Note: the PDK is modified. The flow below ran on IHP SG13G2 with a modified .lib file, in which the cells' delays, pin capacitances and power were randomly rescaled. The results are therefore not those of the original IHP SG13G2. The other PDK files (.lef, .gds, wire RC) are unchanged.

<file path="src/rtl/mult_seq_pkg.sv">
// Shared definitions for the sequential Booth multiplier controller.
// Provides the FSM state type, the per-phase cycle counts, the data-memory
// address width and the derived counter widths.
package mult_seq_pkg;

    localparam int unsigned ADDR_W       = 8;
    localparam int unsigned LOAD_CYCLES  = 4;
    localparam int unsigned MUL_CYCLES   = 16;
    localparam int unsigned STORE_CYCLES = 4;

    // One phase counter serves both LOAD and STORE (both four cycles long).
    localparam int unsigned PHASE_W = $clog2(LOAD_CYCLES);
    localparam int unsigned STEP_W  = $clog2(MUL_CYCLES);

    typedef enum logic [2:0] {
        IDLE,
        LOAD,
        MUL,
        STORE,
        DONE
    } state_e;

endpackage

</file>
<file path="src/rtl/mult_seq_ctrl_if.sv">
// Byte-wide data-memory bus between the multiplier controller and its memory.
//   mem_addr  : byte address           (master -> slave)
//   mem_wr_en : write strobe           (master -> slave)
//   mem_wdata : write byte             (master -> slave)
//   mem_rdata : combinational read data for mem_addr (slave -> master)
interface mult_seq_ctrl_if;
    import mult_seq_pkg::*;

    logic [ADDR_W-1:0] mem_addr;
    logic              mem_wr_en;
    logic [7:0]        mem_wdata;
    logic [7:0]        mem_rdata;

    modport master (
        output mem_addr,
        output mem_wr_en,
        output mem_wdata,
        input  mem_rdata
    );

    modport slave (
        input  mem_addr,
        input  mem_wr_en,
        input  mem_wdata,
        output mem_rdata
    );

endinterface

</file>
<file path="src/rtl/booth_core.sv">
// Radix-2 Booth datapath: 16x16 signed multiply, one step per enabled cycle.
//   clk, rst_n : clock, asynchronous active-low reset
//   clr        : zero all datapath state
//   load       : capture multiplicand a_i and multiplier b_i, zero accumulator
//   step       : perform one Booth step
//   a_i, b_i   : signed 16-bit operands
//   step_cnt   : number of steps taken since load
//   product    : signed 32-bit product (valid after MUL_CYCLES steps)
module booth_core
    import mult_seq_pkg::*;
(
    input  logic              clk,
    input  logic              rst_n,
    input  logic              clr,
    input  logic              load,
    input  logic              step,
    input  logic [15:0]       a_i,
    input  logic [15:0]       b_i,
    output logic [STEP_W-1:0] step_cnt,
    output logic [31:0]       product
);

    // The multiplicand is shifted left each step instead of shifting the
    // accumulator right, so the accumulator holds the running product directly.
    logic [32:0]       acc_q, acc_d;
    logic [32:0]       mcand_q, mcand_d;
    logic [15:0]       mplr_q, mplr_d;
    logic              prev_q, prev_d;
    logic [STEP_W-1:0] step_q, step_d;
    logic              unused_acc_msb;

    always_comb begin
        acc_d   = acc_q;
        mcand_d = mcand_q;
        mplr_d  = mplr_q;
        prev_d  = prev_q;
        step_d  = step_q;
        if (clr) begin
            acc_d   = '0;
            mcand_d = '0;
            mplr_d  = '0;
            prev_d  = 1'b0;
            step_d  = '0;
        end else if (load) begin
            acc_d   = '0;
            mcand_d = {{17{a_i[15]}}, a_i};
            mplr_d  = b_i;
            prev_d  = 1'b0;
            step_d  = '0;
        end else if (step) begin
            case ({mplr_q[0], prev_q})
                2'b01:   acc_d = acc_q + mcand_q;
                2'b10:   acc_d = acc_q - mcand_q;
                default: acc_d = acc_q;
            endcase
            mcand_d = mcand_q << 1;
            mplr_d  = mplr_q >> 1;
            prev_d  = mplr_q[0];
            step_d  = step_q + 1'b1;
        end
    end

    always_ff @(posedge clk or negedge rst_n) begin
        if (!rst_n) begin
            acc_q   <= '0;
            mcand_q <= '0;
            mplr_q  <= '0;
            prev_q  <= 1'b0;
            step_q  <= '0;
        end else begin
            acc_q   <= acc_d;
            mcand_q <= mcand_d;
            mplr_q  <= mplr_d;
            prev_q  <= prev_d;
            step_q  <= step_d;
        end
    end

    // The extra accumulator bit only guards intermediate sums; the final
    // product always fits in 32 bits.
    assign unused_acc_msb = acc_q[32];
    assign step_cnt       = step_q;
    assign product        = acc_q[31:0];

endmodule

</file>
<file path="src/rtl/mult_seq_ctrl.sv">
// Sequential signed 16x16 multiplier controller. On start it reads operand
// bytes A[15:8], A[7:0], B[15:8], B[7:0] from BASE_A..BASE_A+3, runs 16
// Booth steps, writes product bytes [31:24]..[7:0] to BASE_P..BASE_P+3,
// then raises halt until the next start.
//   CLK      : system clock (rising edge)
//   reset_n  : asynchronous active-low reset
//   start    : run request, honoured in IDLE and DONE only
//   mem      : data-memory bus (master side)
//   halt     : registered done flag
//   cycle_ct : busy-cycle count
// Optional feature: define MULT_SEQ_CYCLE_CNT_EN to enable the busy-cycle
// counter; otherwise cycle_ct is tied to zero.
module mult_seq_ctrl
    import mult_seq_pkg::*;
#(
    parameter logic [ADDR_W-1:0] BASE_A = 8'd1,
    parameter logic [ADDR_W-1:0] BASE_P = 8'd5
)(
    input  logic                   CLK,
    input  logic                   reset_n,
    input  logic                   start,
    mult_seq_ctrl_if.master        mem,
    output logic                   halt,
    output logic [15:0]            cycle_ct
);

    state_e             state_q, state_d;
    logic [PHASE_W-1:0] cnt_q, cnt_d;
    logic [15:0]        a_q, a_d;
    logic [15:0]        b_q, b_d;
    logic               halt_q, halt_d;

    logic               core_clr, core_load, core_step;
    logic [15:0]        core_b;
    logic [STEP_W-1:0]  step_cnt;
    logic [31:0]        product;

    always_comb begin
        state_d       = state_q;
        cnt_d         = cnt_q;
        a_d           = a_q;
        b_d           = b_q;
        halt_d        = 1'b0;
        core_clr      = 1'b0;
        core_load     = 1'b0;
        core_step     = 1'b0;
        mem.mem_addr  = '0;
        mem.mem_wr_en = 1'b0;
        mem.mem_wdata = '0;
        // The last operand byte bypasses b_q so the core loads on the same edge.
        core_b        = {b_q[15:8], mem.mem_rdata};

        case (state_q)
            IDLE, DONE: begin
                halt_d = (state_q == DONE);
                if (start) begin
                    state_d  = LOAD;
                    cnt_d    = '0;
                    a_d      = '0;
                    b_d      = '0;
                    halt_d   = 1'b0;
                    core_clr = 1'b1;
                end
            end
            LOAD: begin
                mem.mem_addr = BASE_A + ADDR_W'(cnt_q);
                cnt_d        = cnt_q + 1'b1;
                case (cnt_q)
                    2'd0:    a_d[15:8] = mem.mem_rdata;
                    2'd1:    a_d[7:0]  = mem.mem_rdata;
                    2'd2:    b_d[15:8] = mem.mem_rdata;
                    default: b_d[7:0]  = mem.mem_rdata;
                endcase
                if (cnt_q == PHASE_W'(LOAD_CYCLES - 1)) begin
                    core_load = 1'b1;
                    cnt_d     = '0;
                    state_d   = MUL;
                end
            end
            MUL: begin
                core_step = 1'b1;
                if (step_cnt == STEP_W'(MUL_CYCLES - 1)) begin
                    state_d = STORE;
                    cnt_d   = '0;
                end
            end
            STORE: begin
                mem.mem_wr_en = 1'b1;
                mem.mem_addr  = BASE_P + ADDR_W'(cnt_q);
                case (cnt_q)
                    2'd0:    mem.mem_wdata = product[31:24];
                    2'd1:    mem.mem_wdata = product[23:16];
                    2'd2:    mem.mem_wdata = product[15:8];
                    default: mem.mem_wdata = product[7:0];
                endcase
                cnt_d = cnt_q + 1'b1;
                if (cnt_q == PHASE_W'(STORE_CYCLES - 1)) begin
                    state_d = DONE;
                    cnt_d   = '0;
                end
            end
            default: state_d = IDLE;
        endcase
    end

    always_ff @(posedge CLK or negedge reset_n) begin
        if (!reset_n) begin
            state_q <= IDLE;
            cnt_q   <= '0;
            a_q     <= '0;
            b_q     <= '0;
            halt_q  <= 1'b0;
        end else begin
            state_q <= state_d;
            cnt_q   <= cnt_d;
            a_q     <= a_d;
            b_q     <= b_d;
            halt_q  <= halt_d;
        end
    end

    booth_core u_core (
        .clk      (CLK),
        .rst_n    (reset_n),
        .clr      (core_clr),
        .load     (core_load),
        .step     (core_step),
        .a_i      (a_q),
        .b_i      (core_b),
        .step_cnt (step_cnt),
        .product  (product)
    );

    assign halt = halt_q;

`ifdef MULT_SEQ_CYCLE_CNT_EN
    logic [15:0] cyc_q, cyc_d;

    always_comb begin
        cyc_d = cyc_q;
        if (start && (state_q == IDLE || state_q == DONE)) begin
            cyc_d = '0;
        end else if (state_q == LOAD || state_q == MUL || state_q == STORE) begin
            cyc_d = cyc_q + 16'd1;
        end
    end

    always_ff @(posedge CLK or negedge reset_n) begin
        if (!reset_n) begin
            cyc_q <= '0;
        end else begin
            cyc_q <= cyc_d;
        end
    end

    assign cycle_ct = cyc_q;
`else
    assign cycle_ct = '0;
`endif

endmodule

</file>
<file path="src/flat_wrapper.sv">
// flat-port wrapper written by rule: the top's interface ports become plain ports
module mult_seq_ctrl_flat import mult_seq_pkg::*;
#(
    parameter logic [ADDR_W-1:0] BASE_A = 8'd1,
    parameter logic [ADDR_W-1:0] BASE_P = 8'd5
)
  (CLK, reset_n, start, halt, cycle_ct, mem_mem_addr, mem_mem_wr_en, mem_mem_wdata, mem_mem_rdata);
  mult_seq_ctrl_if mem_i ();
  input  logic CLK;
  input  logic reset_n;
  input  logic start;
  output logic halt;
  output logic [15:0] cycle_ct;
  output wire logic [$bits(mem_i.mem_addr)-1:0] mem_mem_addr;
  output wire logic [$bits(mem_i.mem_wr_en)-1:0] mem_mem_wr_en;
  output wire logic [$bits(mem_i.mem_wdata)-1:0] mem_mem_wdata;
  input wire logic [$bits(mem_i.mem_rdata)-1:0] mem_mem_rdata;
  assign mem_mem_addr = mem_i.mem_addr;
  assign mem_mem_wr_en = mem_i.mem_wr_en;
  assign mem_mem_wdata = mem_i.mem_wdata;
  assign mem_i.mem_rdata = mem_mem_rdata;
  mult_seq_ctrl #(.BASE_A(BASE_A), .BASE_P(BASE_P)) u_core (.CLK(CLK), .reset_n(reset_n), .start(start), .mem(mem_i), .halt(halt), .cycle_ct(cycle_ct));
endmodule
</file>
<file path="config.mk">
export PLATFORM = ihp-sg13g2
export DESIGN_NAME = mult_seq_ctrl_flat
export DESIGN_NICKNAME = d
export VERILOG_FILES = /design/src/rtl/mult_seq_pkg.sv /design/src/rtl/mult_seq_ctrl_if.sv /design/src/rtl/booth_core.sv /design/src/rtl/mult_seq_ctrl.sv /design/src/flat_wrapper.sv
export SDC_FILE = /design/constraint.sdc
export NUM_CORES = 1
export LEC_CHECK = 0
export BUFFER_PORTS_ARGS = -buffer_cell sg13g2_buf_4
export CORE_MARGIN = 22
export CORE_UTILIZATION = 55
export CTS_CLUSTER_SIZE = 6
export DETAILED_ROUTE_END_ITERATION = 6
export HOLD_SLACK_MARGIN = 0.1
export LIB_FILES = /design/modified/sg13g2_stdcell_typ_1p20V_25C.lib
export PLACE_DENSITY_LB_ADDON = 0.2
export REMOVE_ABC_BUFFERS = 1
export SLEW_MARGIN = 0
export SYNTH_ARGS = -nofsm -noshare
export SYNTH_HDL_FRONTEND = slang
export SYNTH_HIERARCHICAL = 1
export SYNTH_SLANG_ARGS = --single-unit
</file>
<file path="constraint.sdc">
create_clock -name CLK -period 4.3 [get_ports CLK]
set_clock_uncertainty 0.05 [all_clocks]
set_input_delay 0.215 -clock CLK [delete_from_list [all_inputs] [get_ports CLK]]
set_output_delay 0.215 -clock CLK [all_outputs]
set_load 0.005 [all_outputs]
</file>
<file path="ihp-sg13g2_excerpts/config.mk">
# From ihp-sg13g2/config.mk (excerpt)
# The design's config.mk overrides what is set with ?=.
export DONT_USE_CELLS += \
sg13g2_lgcp_1 \
sg13g2_sighold \
sg13g2_slgcp_1 \
sg13g2_dfrbp_2
export IO_PLACER_V ?= Metal2
export IO_PLACER_H ?= Metal3
export MIN_ROUTING_LAYER    ?= Metal2
export MAX_ROUTING_LAYER    ?= Metal5
</file>
<file path="ihp-sg13g2_excerpts/tech.lef">
# From ihp-sg13g2/lef/sg13g2_tech.lef (excerpt)
LAYER Metal1
  TYPE ROUTING ;
  DIRECTION HORIZONTAL ;
  PITCH 0.42 ;
  WIDTH 0.16 ;
END Metal1
LAYER Metal2
  TYPE ROUTING ;
  DIRECTION VERTICAL ;
  PITCH 0.48 ;
  WIDTH 0.20 ;
END Metal2
LAYER Metal3
  TYPE ROUTING ;
  DIRECTION HORIZONTAL ;
  PITCH 0.42 ;
  WIDTH 0.20 ;
END Metal3
LAYER Metal4
  TYPE ROUTING ;
  DIRECTION VERTICAL ;
  PITCH 0.48 ;
  WIDTH 0.20 ;
END Metal4
LAYER Metal5
  TYPE ROUTING ;
  DIRECTION HORIZONTAL ;
  PITCH 0.42 ;
  WIDTH 0.20 ;
END Metal5
# From ihp-sg13g2/lef/sg13g2_stdcell.lef (excerpt)
SITE CoreSite
  CLASS CORE ;
  SIZE 0.48 BY 3.78 ;
END CoreSite
</file>
<file path="ihp-sg13g2_excerpts/setRC.tcl">
# From ihp-sg13g2/setRC.tcl (excerpt)
# Resistance in kohm and capacitance in pF, per um of wire. Final timing uses extracted values instead.
set_layer_rc -layer Metal2 -resistance 2.53519E-03 -capacitance 1.69121E-04
set_layer_rc -layer Metal3 -resistance 1.54329E-03 -capacitance 1.82832E-04
set_layer_rc -layer Metal4 -resistance 6.31424E-04 -capacitance 1.66454E-04
set_layer_rc -layer Metal5 -resistance 6.84051E-04 -capacitance 8.57431E-05
set_wire_rc -signal -resistance 2.07259E-03 -capacitance 1.73072E-04
set_wire_rc -clock -resistance 2.48603E-03 -capacitance 1.44812E-04
</file>
<file path="ihp-sg13g2_excerpts/modified/cells.lib">
/* modified .lib (not the original values) */
/* An excerpt, not the whole library; the values are the modified ones that the flow read. It holds,
   for a selection of cell families, the type with the most total area after synthesis (run 1). Some
   cells of the worst setup path after synthesis (run 1) are included. Delay tables are given for
   some arcs of that path, cut to the rows and columns near its slews and loads. Where several
   tables fit an arc's edges, the slowest sets its delay; tables that set no delay on this path are
   left out. Further tables are examples, with their first few index points only. Everything else is
   left out. */
/* /design/modified/sg13g2_stdcell_typ_1p20V_25C.lib (modified) */
library (sg13g2_stdcell_typ_1p20V_25C) {
  delay_model : table_lookup;
  capacitive_load_unit (1,pf);
  leakage_power_unit : "1pW";
  time_unit : "1ns";
  voltage_unit : "1V";
  input_threshold_pct_fall : 50;
  input_threshold_pct_rise : 50;
  nom_voltage : 1.2;
  output_threshold_pct_fall : 50;
  output_threshold_pct_rise : 50;
  slew_lower_threshold_pct_fall : 20;
  slew_lower_threshold_pct_rise : 20;
  slew_upper_threshold_pct_fall : 80;
  slew_upper_threshold_pct_rise : 80;
  power_lut_template (POWER_7x7ds1) {
    variable_1 : input_transition_time;
    variable_2 : total_output_net_capacitance;
  }
  lu_table_template (TIMING_DELAY_7x7ds1) {
    variable_1 : input_net_transition;
    variable_2 : total_output_net_capacitance;
  }
  power_lut_template (passive_POWER_7x1ds1) {
    variable_1 : input_transition_time;
  }
  cell (sg13g2_a21oi_1) {
    area : 9.072;
    cell_leakage_power : 91.5816;
    pin (Y) {
      direction : "output";
      function : "!((A1*A2)+B1)";
      timing () {
        related_pin : "A1";
        timing_sense : negative_unate;
        timing_type : combinational;
        cell_rise (TIMING_DELAY_7x7ds1) {
          index_1 ("0.0186, 0.0966");
          index_2 ("0.001, 0.0234");
          values ( \
            "0.045972, 0.175129", \
            "0.0711948, 0.206939" \
          );
        }
      }
    }
    pin (A1) {
      direction : "input";
      capacitance : 0.00277281;
      rise_capacitance : 0.00274705;
      fall_capacitance : 0.00279857;
    }
    pin (A2) {
      direction : "input";
      capacitance : 0.00280553;
      rise_capacitance : 0.00284815;
      fall_capacitance : 0.00276291;
    }
    pin (B1) {
      direction : "input";
      capacitance : 0.00264803;
      rise_capacitance : 0.0027129;
      fall_capacitance : 0.00258317;
    }
  }
  cell (sg13g2_and2_1) {
    area : 9.072;
    cell_leakage_power : 115.592;
    pin (X) {
      direction : "output";
      function : "(A*B)";
    }
    pin (A) {
      direction : "input";
      capacitance : 0.00261884;
      rise_capacitance : 0.0026207;
      fall_capacitance : 0.00261696;
    }
    pin (B) {
      direction : "input";
      capacitance : 0.0026122;
      rise_capacitance : 0.00266718;
      fall_capacitance : 0.00255722;
    }
  }
  cell (sg13g2_and4_1) {
    area : 14.5152;
    pin (X) {
      direction : "output";
      function : "(A*B*C*D)";
      timing () {
        related_pin : "B";
        timing_sense : positive_unate;
        timing_type : combinational;
        cell_rise (TIMING_DELAY_7x7ds1) {
          index_1 ("0.0186, 0.0966, 0.174");
          index_2 ("0.001, 0.0234");
          values ( \
            "0.204133, 0.337275", \
            "0.251274, 0.384872", \
            "0.288896, 0.424832" \
          );
        }
      }
    }
    pin (A) {
      direction : "input";
      capacitance : 0.00244086;
      rise_capacitance : 0.00242709;
      fall_capacitance : 0.00245463;
    }
    pin (B) {
      direction : "input";
      capacitance : 0.00257066;
      rise_capacitance : 0.00260617;
      fall_capacitance : 0.00253515;
    }
    pin (C) {
      direction : "input";
      capacitance : 0.00256593;
      rise_capacitance : 0.00261102;
      fall_capacitance : 0.00252083;
    }
    pin (D) {
      direction : "input";
      capacitance : 0.00257412;
      rise_capacitance : 0.00262894;
      fall_capacitance : 0.0025193;
    }
  }
  cell (sg13g2_buf_1) {
    area : 7.2576;
    cell_leakage_power : 82.7377;
    pin (X) {
      direction : "output";
      function : "A";
    }
    pin (A) {
      direction : "input";
      capacitance : 0.00205968;
      rise_capacitance : 0.00208638;
      fall_capacitance : 0.00203299;
    }
  }
  cell (sg13g2_buf_4) {
    area : 14.5152;
    pin (X) {
      direction : "output";
      function : "A";
      timing () {
        related_pin : "A";
        timing_sense : positive_unate;
        timing_type : combinational;
        cell_rise (TIMING_DELAY_7x7ds1) {
          index_1 ("0.0186, 0.0966, 0.174");
          index_2 ("0.001, 0.0936, 0.156");
          values ( \
            "0.0772403, 0.159654, 0.207638", \
            "0.122693, 0.206396, 0.25413", \
            "0.154855, 0.241254, 0.288804" \
          );
        }
      }
    }
    pin (A) {
      direction : "input";
      capacitance : 0.00336896;
      rise_capacitance : 0.00351187;
      fall_capacitance : 0.00322605;
    }
  }
  cell (sg13g2_dfrbpq_1) {
    area : 48.9888;
    cell_leakage_power : 433.939;
    pin (Q) {
      direction : "output";
      function : "IQ";
      timing () {
        related_pin : "CLK";
        timing_sense : non_unate;
        timing_type : rising_edge;
        cell_fall (TIMING_DELAY_7x7ds1) {
          index_1 ("0.0186, 0.0966");
          index_2 ("0.001, 0.0234");
          values ( \
            "0.163542, 0.221665", \
            "0.203408, 0.261664" \
          );
        }
      }
    }
    pin (CLK) {
      direction : "input";
      capacitance : 0.00243732;
      rise_capacitance : 0.00261303;
      fall_capacitance : 0.00223232;
      internal_power () {
        rise_power (passive_POWER_7x1ds1) {
          index_1 ("0.0186, 0.0966");
          values ( \
            "0.00673855, 0.0065029" \
          );
        }
      }
    }
    pin (D) {
      direction : "input";
      capacitance : 0.00124927;
      rise_capacitance : 0.00124039;
      fall_capacitance : 0.00125815;
    }
    pin (RESET_B) {
      direction : "input";
      capacitance : 0.00447626;
      rise_capacitance : 0.004485;
      fall_capacitance : 0.00446897;
    }
    ff (IQ,IQN) {
      clear : "RESET_B'";
      clocked_on : "CLK";
      next_state : "D";
    }
  }
  cell (sg13g2_inv_1) {
    area : 5.4432;
    cell_leakage_power : 53.5527;
    pin (Y) {
      direction : "output";
      function : "!(A)";
      timing () {
        related_pin : "A";
        timing_sense : negative_unate;
        timing_type : combinational;
        cell_rise (TIMING_DELAY_7x7ds1) {
          index_1 ("0.0186, 0.0966");
          index_2 ("0.001, 0.0234, 0.039");
          values ( \
            "0.0316696, 0.130741, 0.197331", \
            "0.0613434, 0.196164, 0.265407" \
          );
        }
      }
    }
    pin (A) {
      direction : "input";
      capacitance : 0.0030395;
      rise_capacitance : 0.00309435;
      fall_capacitance : 0.00298465;
    }
  }
  cell (sg13g2_mux2_1) {
    area : 18.144;
    pin (X) {
      direction : "output";
      function : "(!S*A0)+(S*A1)";
      timing () {
        related_pin : "S";
        timing_sense : negative_unate;
        timing_type : combinational;
        when : "(A0 * !A1)";
        cell_fall (TIMING_DELAY_7x7ds1) {
          index_1 ("0.0186, 0.0966, 0.174");
          index_2 ("0.001, 0.0234");
          values ( \
            "0.149696, 0.221059", \
            "0.185751, 0.257037", \
            "0.208727, 0.279885" \
          );
        }
      }
    }
    pin (A0) {
      direction : "input";
      capacitance : 0.00247469;
      rise_capacitance : 0.00251248;
      fall_capacitance : 0.00243689;
    }
    pin (A1) {
      direction : "input";
      capacitance : 0.0025673;
      rise_capacitance : 0.00260494;
      fall_capacitance : 0.00252966;
    }
    pin (S) {
      direction : "input";
      capacitance : 0.00449478;
      rise_capacitance : 0.00453597;
      fall_capacitance : 0.00445359;
    }
  }
  cell (sg13g2_mux4_1) {
    area : 38.1024;
    cell_leakage_power : 399.879;
    pin (X) {
      direction : "output";
      function : "(A0*(!S0*!S1))+(A1*(S0*!S1))+(A2*(!S0*S1))+(A3*(S0*S1))";
    }
    pin (A0) {
      direction : "input";
      capacitance : 0.00247634;
      rise_capacitance : 0.00251503;
      fall_capacitance : 0.00243764;
    }
    pin (A1) {
      direction : "input";
      capacitance : 0.00245617;
      rise_capacitance : 0.00249249;
      fall_capacitance : 0.00241986;
    }
    pin (A2) {
      direction : "input";
      capacitance : 0.00247513;
      rise_capacitance : 0.00251229;
      fall_capacitance : 0.00243798;
    }
    pin (A3) {
      direction : "input";
      capacitance : 0.0025301;
      rise_capacitance : 0.00256622;
      fall_capacitance : 0.00249398;
    }
    pin (S0) {
      direction : "input";
      capacitance : 0.00734141;
      rise_capacitance : 0.00874929;
      fall_capacitance : 0.00593354;
    }
    pin (S1) {
      direction : "input";
      capacitance : 0.00446606;
      rise_capacitance : 0.00451524;
      fall_capacitance : 0.00441689;
    }
  }
  cell (sg13g2_nand2_1) {
    area : 7.2576;
    cell_leakage_power : 66.6214;
    pin (Y) {
      direction : "output";
      function : "!(A*B)";
    }
    pin (A) {
      direction : "input";
      capacitance : 0.00277049;
      rise_capacitance : 0.00281053;
      fall_capacitance : 0.00273045;
    }
    pin (B) {
      direction : "input";
      capacitance : 0.002859;
      rise_capacitance : 0.00297219;
      fall_capacitance : 0.00274579;
    }
  }
  cell (sg13g2_nand4_1) {
    area : 10.8864;
    pin (Y) {
      direction : "output";
      function : "!(A*B*C*D)";
      timing () {
        related_pin : "C";
        timing_sense : negative_unate;
        timing_type : combinational;
        cell_fall (TIMING_DELAY_7x7ds1) {
          index_1 ("0.0186, 0.0966, 0.174");
          index_2 ("0.001, 0.0234, 0.039");
          values ( \
            "0.0760221, 0.246829, 0.364436", \
            "0.100646, 0.275618, 0.393625", \
            "0.117852, 0.300643, 0.419316" \
          );
        }
      }
    }
    pin (A) {
      direction : "input";
      capacitance : 0.00275619;
      rise_capacitance : 0.00278637;
      fall_capacitance : 0.002726;
    }
    pin (B) {
      direction : "input";
      capacitance : 0.00288993;
      rise_capacitance : 0.0029827;
      fall_capacitance : 0.00279714;
    }
    pin (C) {
      direction : "input";
      capacitance : 0.00290791;
      rise_capacitance : 0.00301288;
      fall_capacitance : 0.00280293;
    }
    pin (D) {
      direction : "input";
      capacitance : 0.00287937;
      rise_capacitance : 0.00299642;
      fall_capacitance : 0.00276232;
    }
  }
  cell (sg13g2_nor2_1) {
    area : 7.2576;
    cell_leakage_power : 82.9235;
    pin (Y) {
      direction : "output";
      function : "!(A+B)";
      timing () {
        related_pin : "B";
        timing_sense : negative_unate;
        timing_type : combinational;
        cell_rise (TIMING_DELAY_7x7ds1) {
          index_1 ("0.0186, 0.0966, 0.174");
          index_2 ("0.001, 0.0234");
          values ( \
            "0.0400514, 0.189709", \
            "0.0658997, 0.229602", \
            "0.0798618, 0.267187" \
          );
        }
      }
    }
    pin (A) {
      direction : "input";
      capacitance : 0.00264539;
      rise_capacitance : 0.0026206;
      fall_capacitance : 0.00267019;
    }
    pin (B) {
      direction : "input";
      capacitance : 0.00253958;
      rise_capacitance : 0.00260371;
      fall_capacitance : 0.00247545;
    }
  }
  cell (sg13g2_o21ai_1) {
    area : 9.072;
    cell_leakage_power : 121.574;
    pin (Y) {
      direction : "output";
      function : "!((A1+A2)*B1)";
      timing () {
        related_pin : "A1";
        timing_sense : negative_unate;
        timing_type : combinational;
        cell_rise (TIMING_DELAY_7x7ds1) {
          index_1 ("0.0186, 0.0966");
          index_2 ("0.001, 0.0234");
          values ( \
            "0.0802098, 0.268352", \
            "0.114418, 0.307238" \
          );
        }
      }
      internal_power () {
        related_pin : "B1";
        rise_power (POWER_7x7ds1) {
          index_1 ("0.0186, 0.0966");
          index_2 ("0.001, 0.0234");
          values ( \
            "0.00107021, 0.00139475", \
            "0.000973288, 0.00124559" \
          );
        }
      }
    }
    pin (A1) {
      direction : "input";
      capacitance : 0.00323669;
      rise_capacitance : 0.00332561;
      fall_capacitance : 0.00314776;
    }
    pin (A2) {
      direction : "input";
      capacitance : 0.00320698;
      rise_capacitance : 0.00338644;
      fall_capacitance : 0.00302751;
    }
    pin (B1) {
      direction : "input";
      capacitance : 0.00308124;
      rise_capacitance : 0.00316764;
      fall_capacitance : 0.00299485;
    }
  }
  cell (sg13g2_or3_1) {
    area : 12.7008;
    pin (X) {
      direction : "output";
      function : "(A+B+C)";
      timing () {
        related_pin : "C";
        timing_sense : positive_unate;
        timing_type : combinational;
        cell_fall (TIMING_DELAY_7x7ds1) {
          index_1 ("0.0186, 0.0966");
          index_2 ("0.001, 0.0234");
          values ( \
            "0.12503, 0.20797", \
            "0.156849, 0.24051" \
          );
        }
      }
    }
    pin (A) {
      direction : "input";
      capacitance : 0.00217915;
      rise_capacitance : 0.00218804;
      fall_capacitance : 0.00217027;
    }
    pin (B) {
      direction : "input";
      capacitance : 0.00212321;
      rise_capacitance : 0.00215408;
      fall_capacitance : 0.00209234;
    }
    pin (C) {
      direction : "input";
      capacitance : 0.00201859;
      rise_capacitance : 0.00209949;
      fall_capacitance : 0.0019377;
    }
  }
  cell (sg13g2_or4_1) {
    area : 14.5152;
    cell_leakage_power : 79.4298;
    pin (X) {
      direction : "output";
      function : "(A+B+C+D)";
    }
    pin (A) {
      direction : "input";
      capacitance : 0.00217379;
      rise_capacitance : 0.00218486;
      fall_capacitance : 0.00216273;
    }
    pin (B) {
      direction : "input";
      capacitance : 0.00209761;
      rise_capacitance : 0.00212709;
      fall_capacitance : 0.00206813;
    }
    pin (C) {
      direction : "input";
      capacitance : 0.00207009;
      rise_capacitance : 0.00211291;
      fall_capacitance : 0.00202727;
    }
    pin (D) {
      direction : "input";
      capacitance : 0.00200112;
      rise_capacitance : 0.00208872;
      fall_capacitance : 0.00191353;
    }
  }
  cell (sg13g2_tielo) {
    area : 7.2576;
    cell_leakage_power : 35.8658;
    pin (L_LO) {
      direction : "output";
      function : "0";
    }
  }
  cell (sg13g2_xnor2_1) {
    area : 14.5152;
    cell_leakage_power : 210.348;
    pin (Y) {
      direction : "output";
      function : "!(A^B)";
      timing () {
        related_pin : "B";
        timing_sense : non_unate;
        timing_type : combinational;
        cell_fall (TIMING_DELAY_7x7ds1) {
          index_1 ("0.174, 0.3294, 0.6408");
          index_2 ("0.001, 0.0234");
          values ( \
            "0.137483, 0.337725", \
            "0.171108, 0.422448", \
            "0.210527, 0.553804" \
          );
        }
      }
      internal_power () {
        related_pin : "B";
        rise_power (POWER_7x7ds1) {
          index_1 ("0.0186, 0.0966, 0.174");
          index_2 ("0.001, 0.0234");
          values ( \
            "0.00684101, 0.00681258", \
            "0.00655102, 0.0066866", \
            "0.00655582, 0.00669859" \
          );
        }
      }
    }
    pin (A) {
      direction : "input";
      capacitance : 0.00668993;
      rise_capacitance : 0.00672943;
      fall_capacitance : 0.00665043;
    }
    pin (B) {
      direction : "input";
      capacitance : 0.00605509;
      rise_capacitance : 0.00608044;
      fall_capacitance : 0.00602974;
    }
  }
}
</file>
(results with the modified .lib)
; After elaboration in Yosys (flattened, before gate mapping)
; Cells that the tools add are included.
[classes]
n_mux = 43
eq_ne = 17
n_reduce_logical = 15
addsub = 6
[op_table]
columns = cell, n
row1 = 33-bit 2-to-1 mux, 6
row2 = 33-bit one-hot mux with 2 select lines, 1
row3 = 16-bit 2-to-1 mux, 4
row4 = 16-bit one-hot mux with 2 select lines, 2
row5 = 8-bit 2-to-1 mux, 5
row6 = 33-bit adder, 1
row7 = 33-bit subtractor, 1
row8 = 8-bit one-hot mux with 3 select lines, 1
row9 = 8-bit one-hot mux with 2 select lines, 1
row10 = 3-bit 2-to-1 mux, 4
row11 = 4-bit 2-to-1 mux, 3
row12 = "2-bit by 1-bit inequality test with 1-bit output, second input constant", 6
row13 = 3-bit one-hot mux with 4 select lines, 1
row14 = 3-bit AND reduction, 4
row15 = 1-bit 2-to-1 mux, 11
row16 = "2-bit == test, second input constant", 3
row17 = "3-bit by 2-bit == test with 1-bit output, second input constant", 2
row18 = 2-bit 2-to-1 mux, 3
row19 = 2-bit one-hot mux with 3 select lines, 1
row20 = 3-bit nonzero test, 2
row21 = "3-bit by 2-bit adder with 4-bit output, first input constant", 1
row22 = "4-bit by 1-bit adder with 4-bit output, second input constant", 1
row23 = "2-bit by 1-bit == test with 1-bit output, second input constant", 2
row24 = "4-bit == test, second input constant", 1
row25 = 13 further kinds, 14
[word_totals]
register_bits = 117
input_bits = 11
out_inout_bits = 34
elab_cells = 92

; Depth between registers and ports, before layout
; Gate-level depths: netlist (run 1).
[logic_depth]
depth_word = 5
depth_mapped = 22
mapped_depth_nobuf = 16

; Cells and area by module
; The synthesis (run 1) kept the hierarchy.
[by_module_without_submodules]
columns = module, area_each_um2, cells_each, n_inst, seq_area_each_um2
row1 = booth_core, 13392.4, 1077, 1, 4164.0
row2 = mult_seq_ctrl, 3010.1, 172, 1, 1469.7

; Worst setup path before layout (run 1)
; No wires, ideal clock.
[synth_timing]
path_kind = register -> register
from = register u_core.u_core.mcand_q[1]
to = register u_core.u_core.acc_q[31]
path_slack_ps = 685
path_buffers = 5
period_less_slack_ps = 3615
arrival_time_ps = 3435
path_stages_with_launch = 22
t_required_ps = 4120
setup_time_ps = 130
path_cell_list = dfrbpq_1 -> buf_8 -> nor4_2 -> and4_1 -> buf_8 -> and4_1 -> buf_4 -> nand4_1 -> buf_4 -> o21ai_1 -> xnor2_1 -> xnor2_1 -> nor2_2 -> nor4_1 -> nor2_1 -> nand4_1 -> a221oi_1 -> buf_2 -> mux2_1 -> or3_1 -> a21oi_1 -> mux2_1
[synth_between]
elab_chain_len = 5
word_cells_on_any_way = 6
cone_classes = 2 x add/sub / 4 x mux
[synth_rtl]
columns = element, line_no
row1 = from (decl), booth_core.sv:26  ; logic [32:0] mcand_q, mcand_d;
row2 = from (signal assigned), booth_core.sv:72  ; mcand_q <= mcand_d;
row3 = 33-bit subtractor or 33-bit adder (tied branches), "booth_core.sv:53, booth_core.sv:52"
row4 = 33-bit one-hot mux with 2 select lines (*), booth_core.sv:51  ; case ({mplr_q[0], prev_q})
row5 = 33-bit 2-to-1 mux (*), booth_core.sv:50  ; end else if (step) begin
row6 = 33-bit 2-to-1 mux (*), booth_core.sv:44  ; end else if (load) begin
row7 = 33-bit 2-to-1 mux (*), booth_core.sv:38  ; if (clr) begin
row8 = to (signal assigned), booth_core.sv:65  ; acc_q <= '0;
row9 = to (signal assigned), booth_core.sv:71  ; acc_q <= acc_d;
row10 = to (decl), booth_core.sv:25  ; logic [32:0] acc_q, acc_d;
; Every way passes the cells marked *; elsewhere a longest branch is shown, timed or not. The select of a mux whose other input is x is not followed.
; A chain may end at the register's enable or synchronous reset.

; Worst setup path after layout (run 1)
[layout_timing]
from = register u_core.u_core.mcand_q[2]
to = register u_core.u_core.acc_q[6]
; The elaborated chain is that of the path after synthesis.

; The excerpt's cells in the synthesized netlist (run 1)
[synth_cells_by_type]
columns = lib_cell, n, area_um2
row1 = dfrbpq_1, 115, 5633.7
row2 = xnor2_1, 81, 1175.7
row3 = o21ai_1, 129, 1170.3
row4 = nor2_1, 155, 1124.9
row5 = a21oi_1, 119, 1079.6
row6 = nand2_1, 147, 1066.9
row7 = buf_1, 112, 812.9
row8 = mux4_1, 8, 304.8
row9 = inv_1, 55, 299.4
row10 = and2_1, 25, 226.8
row11 = or4_1, 10, 145.2
row12 = nand4_1, 12, 130.6
row13 = mux2_1, 7, 127.0
row14 = and4_1, 6, 87.1
row15 = or3_1, 6, 76.2
row16 = buf_4, 4, 58.1
row17 = tielo, 1, 7.3
row18 = types not in the excerpt (20), 257, 2876.1
row19 = total, 1249, 16402.5

; Slew, load and delay along the worst setup path after synthesis (run 1)
; No wires, ideal clock.
[synth_launch]
path_kind = register -> register
launch_clk_at_ns = 0.0000
[synth_path_arcs]
columns = lib_cell, pins, edge_in_out, input_transition_ns, load_pF, cell_delay_ns, out_arrival_ns
row1 = dfrbpq_1, CLK->Q, rise->fall, 0.0000, 0.0077, 0.1713, 0.1713
row2 = buf_8, A->X, fall->fall, 0.0356, 0.0322, 0.0896, 0.2609
row3 = nor4_2, A->Y, fall->rise, 0.0306, 0.0078, 0.1761, 0.4370
row4 = and4_1, B->X, rise->rise, 0.1450, 0.0079, 0.3166, 0.7536
row5 = buf_8, A->X, rise->rise, 0.0946, 0.0249, 0.1114, 0.8650
row6 = and4_1, C->X, rise->rise, 0.0319, 0.0035, 0.2398, 1.1047
row7 = buf_4, A->X, rise->rise, 0.0688, 0.0252, 0.1283, 1.2330
row8 = nand4_1, C->Y, rise->fall, 0.0478, 0.0032, 0.1024, 1.3354
row9 = buf_4, A->X, fall->fall, 0.0931, 0.0311, 0.1300, 1.4654
row10 = o21ai_1, A1->Y, fall->rise, 0.0439, 0.0061, 0.1343, 1.5998
row11 = xnor2_1, B->Y, rise->rise, 0.1234, 0.0182, 0.3200, 1.9198
row12 = xnor2_1, B->Y, rise->fall, 0.3067, 0.0071, 0.2330, 2.1527
row13 = nor2_2, B->Y, fall->rise, 0.1402, 0.0108, 0.1104, 2.2631
row14 = nor4_1, B->Y, rise->fall, 0.0925, 0.0025, 0.0741, 2.3372
row15 = nor2_1, B->Y, fall->rise, 0.0828, 0.0028, 0.0742, 2.4114
row16 = nand4_1, A->Y, rise->fall, 0.0616, 0.0110, 0.1468, 2.5582
row17 = a221oi_1, A1->Y, fall->rise, 0.1527, 0.0024, 0.1592, 2.7174
row18 = buf_2, A->X, rise->rise, 0.1000, 0.0236, 0.1415, 2.8588
row19 = mux2_1, S->X, rise->fall, 0.0667, 0.0050, 0.1846, 3.0434
row20 = or3_1, C->X, fall->fall, 0.0445, 0.0028, 0.1423, 3.1857
row21 = a21oi_1, A1->Y, fall->rise, 0.0379, 0.0045, 0.0728, 3.2585
row22 = mux2_1, S->X, rise->fall, 0.0752, 0.0013, 0.1767, 3.4352
[synth_capture]
arrival_time_ns = 3.4352
t_required_ns = 4.1202
path_slack_ns = 0.6849

(results with the modified .lib)
==> results_dict.tcl, run 1 <==
set metrics [dict create \
    status "finished, violations left" \
    failed_checks "max-fanout violations" \
    r2r_start "u_core/u_core/mcand_q[2]" \
    gp_congestion 0.496 \
    syn_area_um2 16400 \
    wl_metal4_um 2000 \
    ys_ff_latch 115 \
    clk_latency_ns 0.39 \
    crit_top_cell "buf_1" \
    critPathTopFamily "buffers and inverters" \
    drt_iter0_markers 555 \
    synthDominantCellAreaShare_pct 34.3 \
    wl_per_cell_um 24.6 \
    cp_max_fo 6 \
    fin_nets 1397 \
    synthTopCellsByArea "dfrbpq_1 34%, xnor2_1 7.2%, o21ai_1 7.1%, nor2_1 6.9%, a21oi_1 6.6%" \
    maxCapViolCount 0 \
    well_tap_count 0 \
    slew_violations 0 \
    critical_path_class "flip-flop to flip-flop" \
    antenna_found_initial 0 \
    numPortBuffers 24 \
    cts_sinks 115 \
    relSlewSlack_pct 76.1 \
    yosysWarnings 5 \
    whs_path_depth 2 \
    min_period_ns 4.18 \
    placed_area_um2 16700 \
    start_util_pct 56.0 \
    ys_seq_area_share_pct 34.3 \
    drt-total-wl_um 34400 \
    final_common_cell "buf_1" \
    cts_buffers 49 \
    grt_usage_pct 9.37 \
    synth.avg_cell_area_um2 13.1 \
    area_growth_pct 14.4 \
    cts.htree.levels 5 \
    ys_dominant_reg_cell "dfrbpq_1" \
    metal3WireLength_um 14700 \
    dr_total_vias 9173 \
    dieWidth_um 217 \
    reg2reg_depth 39 \
    max_slew.worst_pin.slew_ns 0.600 \
    startpoint_type "flip-flop" \
    synthCells 1249 \
    timing.final.crit_share_pct 97.3 \
    drive_gt1_share_pct 7.52 \
    nFillCells 1553 \
    cts_max_path_buffers 3 \
    fin_area_um2 18800 \
    antenna-diode-count 0 \
    critPathCaptureType "flip-flop" \
    top_layer_used "Metal5" \
    vias_per_cell 6.57 \
    core-area_um2 29300 \
    slowest_delay_ns 0.25 \
    drv_fanout 1 \
    final_cell_mix "165 x buf_1, 155 x nor2_1, 147 x nand2_1" \
    max_freq_mhz 239 \
    hold_class "flip-flop to flip-flop" \
    ant_nets 0 \
    r2r-end "u_core/u_core/acc_q[6]" \
    die_y_um 217 \
    worstPathArrival_ns 4.39 \
    grt_pass1_vias 8507 \
    synth_top_area_cell "dfrbpq_1" \
    firstDrtPassIters 7 \
    grt_max_degree 17 \
    path_buf_inv 32 \
    die_area_um2 47000 \
    io_pins 45 \
    cp_slowest_cell "xnor2_1" \
    seqCellArea_um2 5630 \
    min_to "u_core/u_core/mcand_q[29]" \
    wl_metal2_um 17600 \
    grt-ovfl-total 0 \
    grt_pass1_wl_um 53400 \
    num_rows 45 \
    dp_hpwl_um 25200 \
    drc 0 \
    required_ns 4.51 \
    regToRegSetupSlack_ns 0.12 \
    hold_viol_final 0 \
    cts-root-buf "buf_8" \
    cts_tree "built" \
    clk_pin_slew_ns 0.03 \
    multi_input_area_um2 9320 \
    synth_cell_types 37 \
    hold_start "u_core/u_core/mcand_q[28]" \
    setup_viol 0 \
]
[per-layer routing]
metal   vias up  GRT usage (%)
Metal1     4581              -
Metal2     4224           23.8
Metal3      362           14.5
Metal4        6          0.262
Metal5        -              0
[per-stage QoR]
step	cells	setup WS (ns)	hold slack (ns)	util (%)	setup TNS, ns
4_1_cts	1356	0.192	0.265	63.0	0
6_report	1397	0.116	0.263	64.0	0
2_1_floorplan	1133	-0.287	0.233	-	-0.878
5_1_grt	1397	-0.144	0.283	64.0	-0.236
3_3_place_gp	1284	0.430	0.255	56.9	0
3_5_place_dp	1284	0.262	0.256	56.9	0
[cell usage after synthesis, types with 8 or more instances]
cell type / number
nor2_1: 155
nand2_1: 147
o21ai_1: 129
a21oi_1: 119
dfrbpq_1: 115
buf_1: 112
xnor2_1: 81
inv_1: 55
a22oi_1: 40
nand3_1: 36
nor3_1: 28
and2_1: 25
nor2b_1: 25
a221oi_1: 21
nand2b_1: 14
buf_2: 12
nand4_1: 12
or2_1: 12
nor4_1: 11
xor2_1: 11
a21o_1: 10
or4_1: 10
and3_1: 8
mux4_1: 8
[worst reg2reg max path: cells and delay by family (launching register included)]
kind / cells / stage delay, ns
buffers and inverters: 32 / 2.70
DFF: 1 / 0.23
AOI/OAI and AO/OA: 1 / 0.14
xor gates and xnor gates: 3 / 0.58
and+or+nand+nor: 3 / 0.35
[cell families after synthesis]
family / share of synthesized area, %
AO/OA/AOI/OAI: 19.3
XOR/XNOR: 8.14
buffers and inverters: 8.81
flip-flops: 34.3
multiplexers: 2.63
other: 0.0442
AND/OR/NAND/NOR: 26.7
[sequential cells by signal (all words and copies together), names as in the netlist]
register / flops
u_core/u_core/step_cnt: 4
u_core/u_core/acc_q: 32
u_core/cnt_q: 2
u_core/b_q: 8
u_core/halt: 1
u_core/u_core/mcand_q: 32
u_core/u_core/prev_q: 1
u_core/state_q: 3
u_core/a_q: 16
u_core/u_core/mplr_q: 16
[worst max-delay path by stage]
stage                                   startpoint                       to  slack (ns)  depth (start not counted)
final                     u_core/u_core/mcand_q[2]   u_core/u_core/acc_q[6]        0.12                         39
after global routing      u_core/u_core/mcand_q[2]   u_core/u_core/acc_q[6]       -0.14                         39
after CTS                 u_core/u_core/mcand_q[2]  u_core/u_core/acc_q[30]        0.19                         17
after detailed placement  u_core/u_core/mcand_q[2]  u_core/u_core/acc_q[30]        0.26                         17
after global placement    u_core/u_core/mcand_q[2]  u_core/u_core/acc_q[30]        0.43                         18
after floorplan            u_core/u_core/mplr_q[0]  u_core/u_core/acc_q[31]       -0.29                         16
[what timing repair did]
item | CTS | global route
gates resized for setup | 0 | 1
hold endpoints to repair | 39 | 0
setup buffers | 0 | 41
setup endpoints to repair | 0 | 3
hold buffers | 10 | 0
[final cells by class]
| type | count | share of cell area, % |
|---|---|---|
| clock buffer | 62 | 8.65 |
| sequential | 115 | 30.0 |
| tie | 20 | 0.774 |
| inverter | 55 | 1.60 |
| timing repair buffer | 202 | 9.28 |
| multi-input combinational | 943 | 49.7 |
Power of run 1 is left out: the tool's default activity adds up to more than one toggle a clock period on the data nets, which glitch-free logic cannot reach.
==> run 2, diff against run 1 <==
CAP_MARGIN = 10   (was not set)
CTS_BUF_LIST = sg13g2_buf_4   (was not set)
(results with the modified .lib)
==> run 2 against run 1 <==
Against the previous run:
- highest routed layer unchanged
- final area shrank 4.5%
- cell count is the same
- flip-flop and latch count is the same
- fmax grew 1.0%
- clock-buffer cell count shrank 13
- the run still ends with max-fanout violations unresolved
- worst hold slack gained 0.0052 ns
==> results_dict.tcl, run 2 (synthesized netlist as in run 1, its figures left out) <==
set metrics [dict create \
    status "finished, violations left" \
    failed_checks "max-fanout violations" \
    hold_class "flip-flop to flip-flop" \
    hold_viol_final 0 \
    clk_latency_ns 0.43 \
    max_freq_mhz 241 \
    cts_buffers 49 \
    cts_tree "built" \
    clk_pin_slew_ns 0.04 \
    cp_slowest_cell "a221oi_1" \
    worst_hold_slack_ns 0.268 \
    dr_total_vias 9144 \
    antenna-diode-count 0 \
    firstDrtPassIters 5 \
    crit_chain "nor4_2, buf_1, a21oi_1, xnor2_1, xor2_1, and3_1, a221oi_1, nor2b_1, o21ai_1, a221oi_1, nor3_1, nor4_2, a221oi_1, buf_1, nor3_2, or4_1, and4_1, nand3_1" \
    cts_max_path_buffers 3 \
    timing.final.crit_share_pct 96.3 \
    drt_iter0_markers 613 \
    place_ws_ns 0.262 \
    dieWidth_um 217 \
    maxCapViolCount 0 \
    grt-ovfl-total 0 \
    grt_pass1_wl_um 53100 \
    well_tap_count 0 \
    grt_usage_pct 9.28 \
    ant_nets 0 \
    cts.htree.levels 5 \
    area_growth_pct 9.26 \
    dp_hpwl_um 25200 \
    startpoint_type "flip-flop" \
    nFillCells 1624 \
    setup_tns_ns 0 \
    path_buf_inv 2 \
    placed_area_um2 16700 \
    grt_pass1_vias 8505 \
    slowest_delay_ns 0.39 \
    fin_nets 1397 \
    final_common_cell "buf_1" \
    num_rows 45 \
    setup_viol 0 \
    vias_per_cell 6.55 \
    die_area_um2 47000 \
    io_pins 45 \
    min_period_ns 4.14 \
    drv_fanout 1 \
    antenna_found_initial 0 \
    required_ns 4.54 \
    drc 0 \
    worstPathArrival_ns 4.39 \
    critPathTopFamily "simple AND/OR/NAND/NOR gates" \
    final_cell_mix "165 x buf_1, 155 x nor2_1, 147 x nand2_1" \
    cts_sinks 115 \
    start_util_pct 56.0 \
    drive_gt1_share_pct 6.59 \
    max_slew.worst_pin.slew_ns 0.629 \
    drt-total-wl_um 34200 \
    gp_congestion 0.496 \
    critPathCaptureType "flip-flop" \
    crit_top_cell "a221oi_1" \
    largestRegisters "u_core/u_core/acc_q x32, u_core/u_core/mcand_q x32" \
    grt_max_degree 17 \
    core-area_um2 29300 \
    wl_per_cell_um 24.5 \
    critical_path_class "flip-flop to flip-flop" \
    cp_max_fo 6 \
    worst_slack_ns 0.158 \
    seqCellArea_um2 5630 \
    die_y_um 217 \
    multi_input_area_um2 9320 \
    slew_violations 0 \
    relSlewSlack_pct 74.9 \
    cts-root-buf "buf_4" \
    fin_area_um2 17900 \
    numPortBuffers 24 \
]
[run 2: final timing paths]
path                                                start                         to  slack (ns)  depth (start not counted)
worst min-delay path            u_core/u_core/mcand_q[28]  u_core/u_core/mcand_q[29]        0.27                          2
worst max register to register   u_core/u_core/mcand_q[2]    u_core/u_core/acc_q[30]        0.16                         18
worst min register to register  u_core/u_core/mcand_q[28]  u_core/u_core/mcand_q[29]        0.27                          2
max in group asynchronous                         reset_n  u_core/u_core/mcand_q[24]        2.80                          6
worst max-delay path             u_core/u_core/mcand_q[2]    u_core/u_core/acc_q[30]        0.16                         18
min in group asynchronous                         reset_n  u_core/u_core/step_cnt[0]        0.35                          2
[run 2: metrics by stage]
step,std cells,utilization (%)
floorplan,1133,-
global placement,1284,56.9
detailed placement,1284,56.9
CTS,1356,60.1
global route,1397,61.1
finish,1397,61.1
[run 2: repair_timing]
item | in CTS | in global routing
endpoints found under the hold margin | 39 | 0
setup buffers | 0 | 41
endpoints found under the setup margin | 0 | 3
hold buffers | 10 | 0
gates resized for setup | 0 | 1
[run 2: layout make-up]
class	count	share of cell area (%)
inverter	55	1.67
multi-input combinational	943	52.0
sequential	115	31.4
clock inverter	13	0.395
tie	20	0.810
clock buffer	49	3.97
timing repair buffer	202	9.72
[run 2: worst reg2reg max path: cells and delay by family (launching register included)]
family | cells | stage delay, ns
XOR/XNOR | 2 | 0.58
flip-flops | 1 | 0.23
AND/OR/NAND/NOR | 9 | 1.71
buffers and inverters | 2 | 0.36
AO/OA/AOI/OAI | 5 | 1.11
[run 2: routing by layer]
metal   wire (um)  vias up  global-route usage, %
Metal5         16        -                      0
Metal3      14700      335                   14.4
Metal1          -     4583                      -
Metal4       1860       12                  0.309
Metal2      17600     4214                   23.4
Power of run 2 is left out for the same reason.
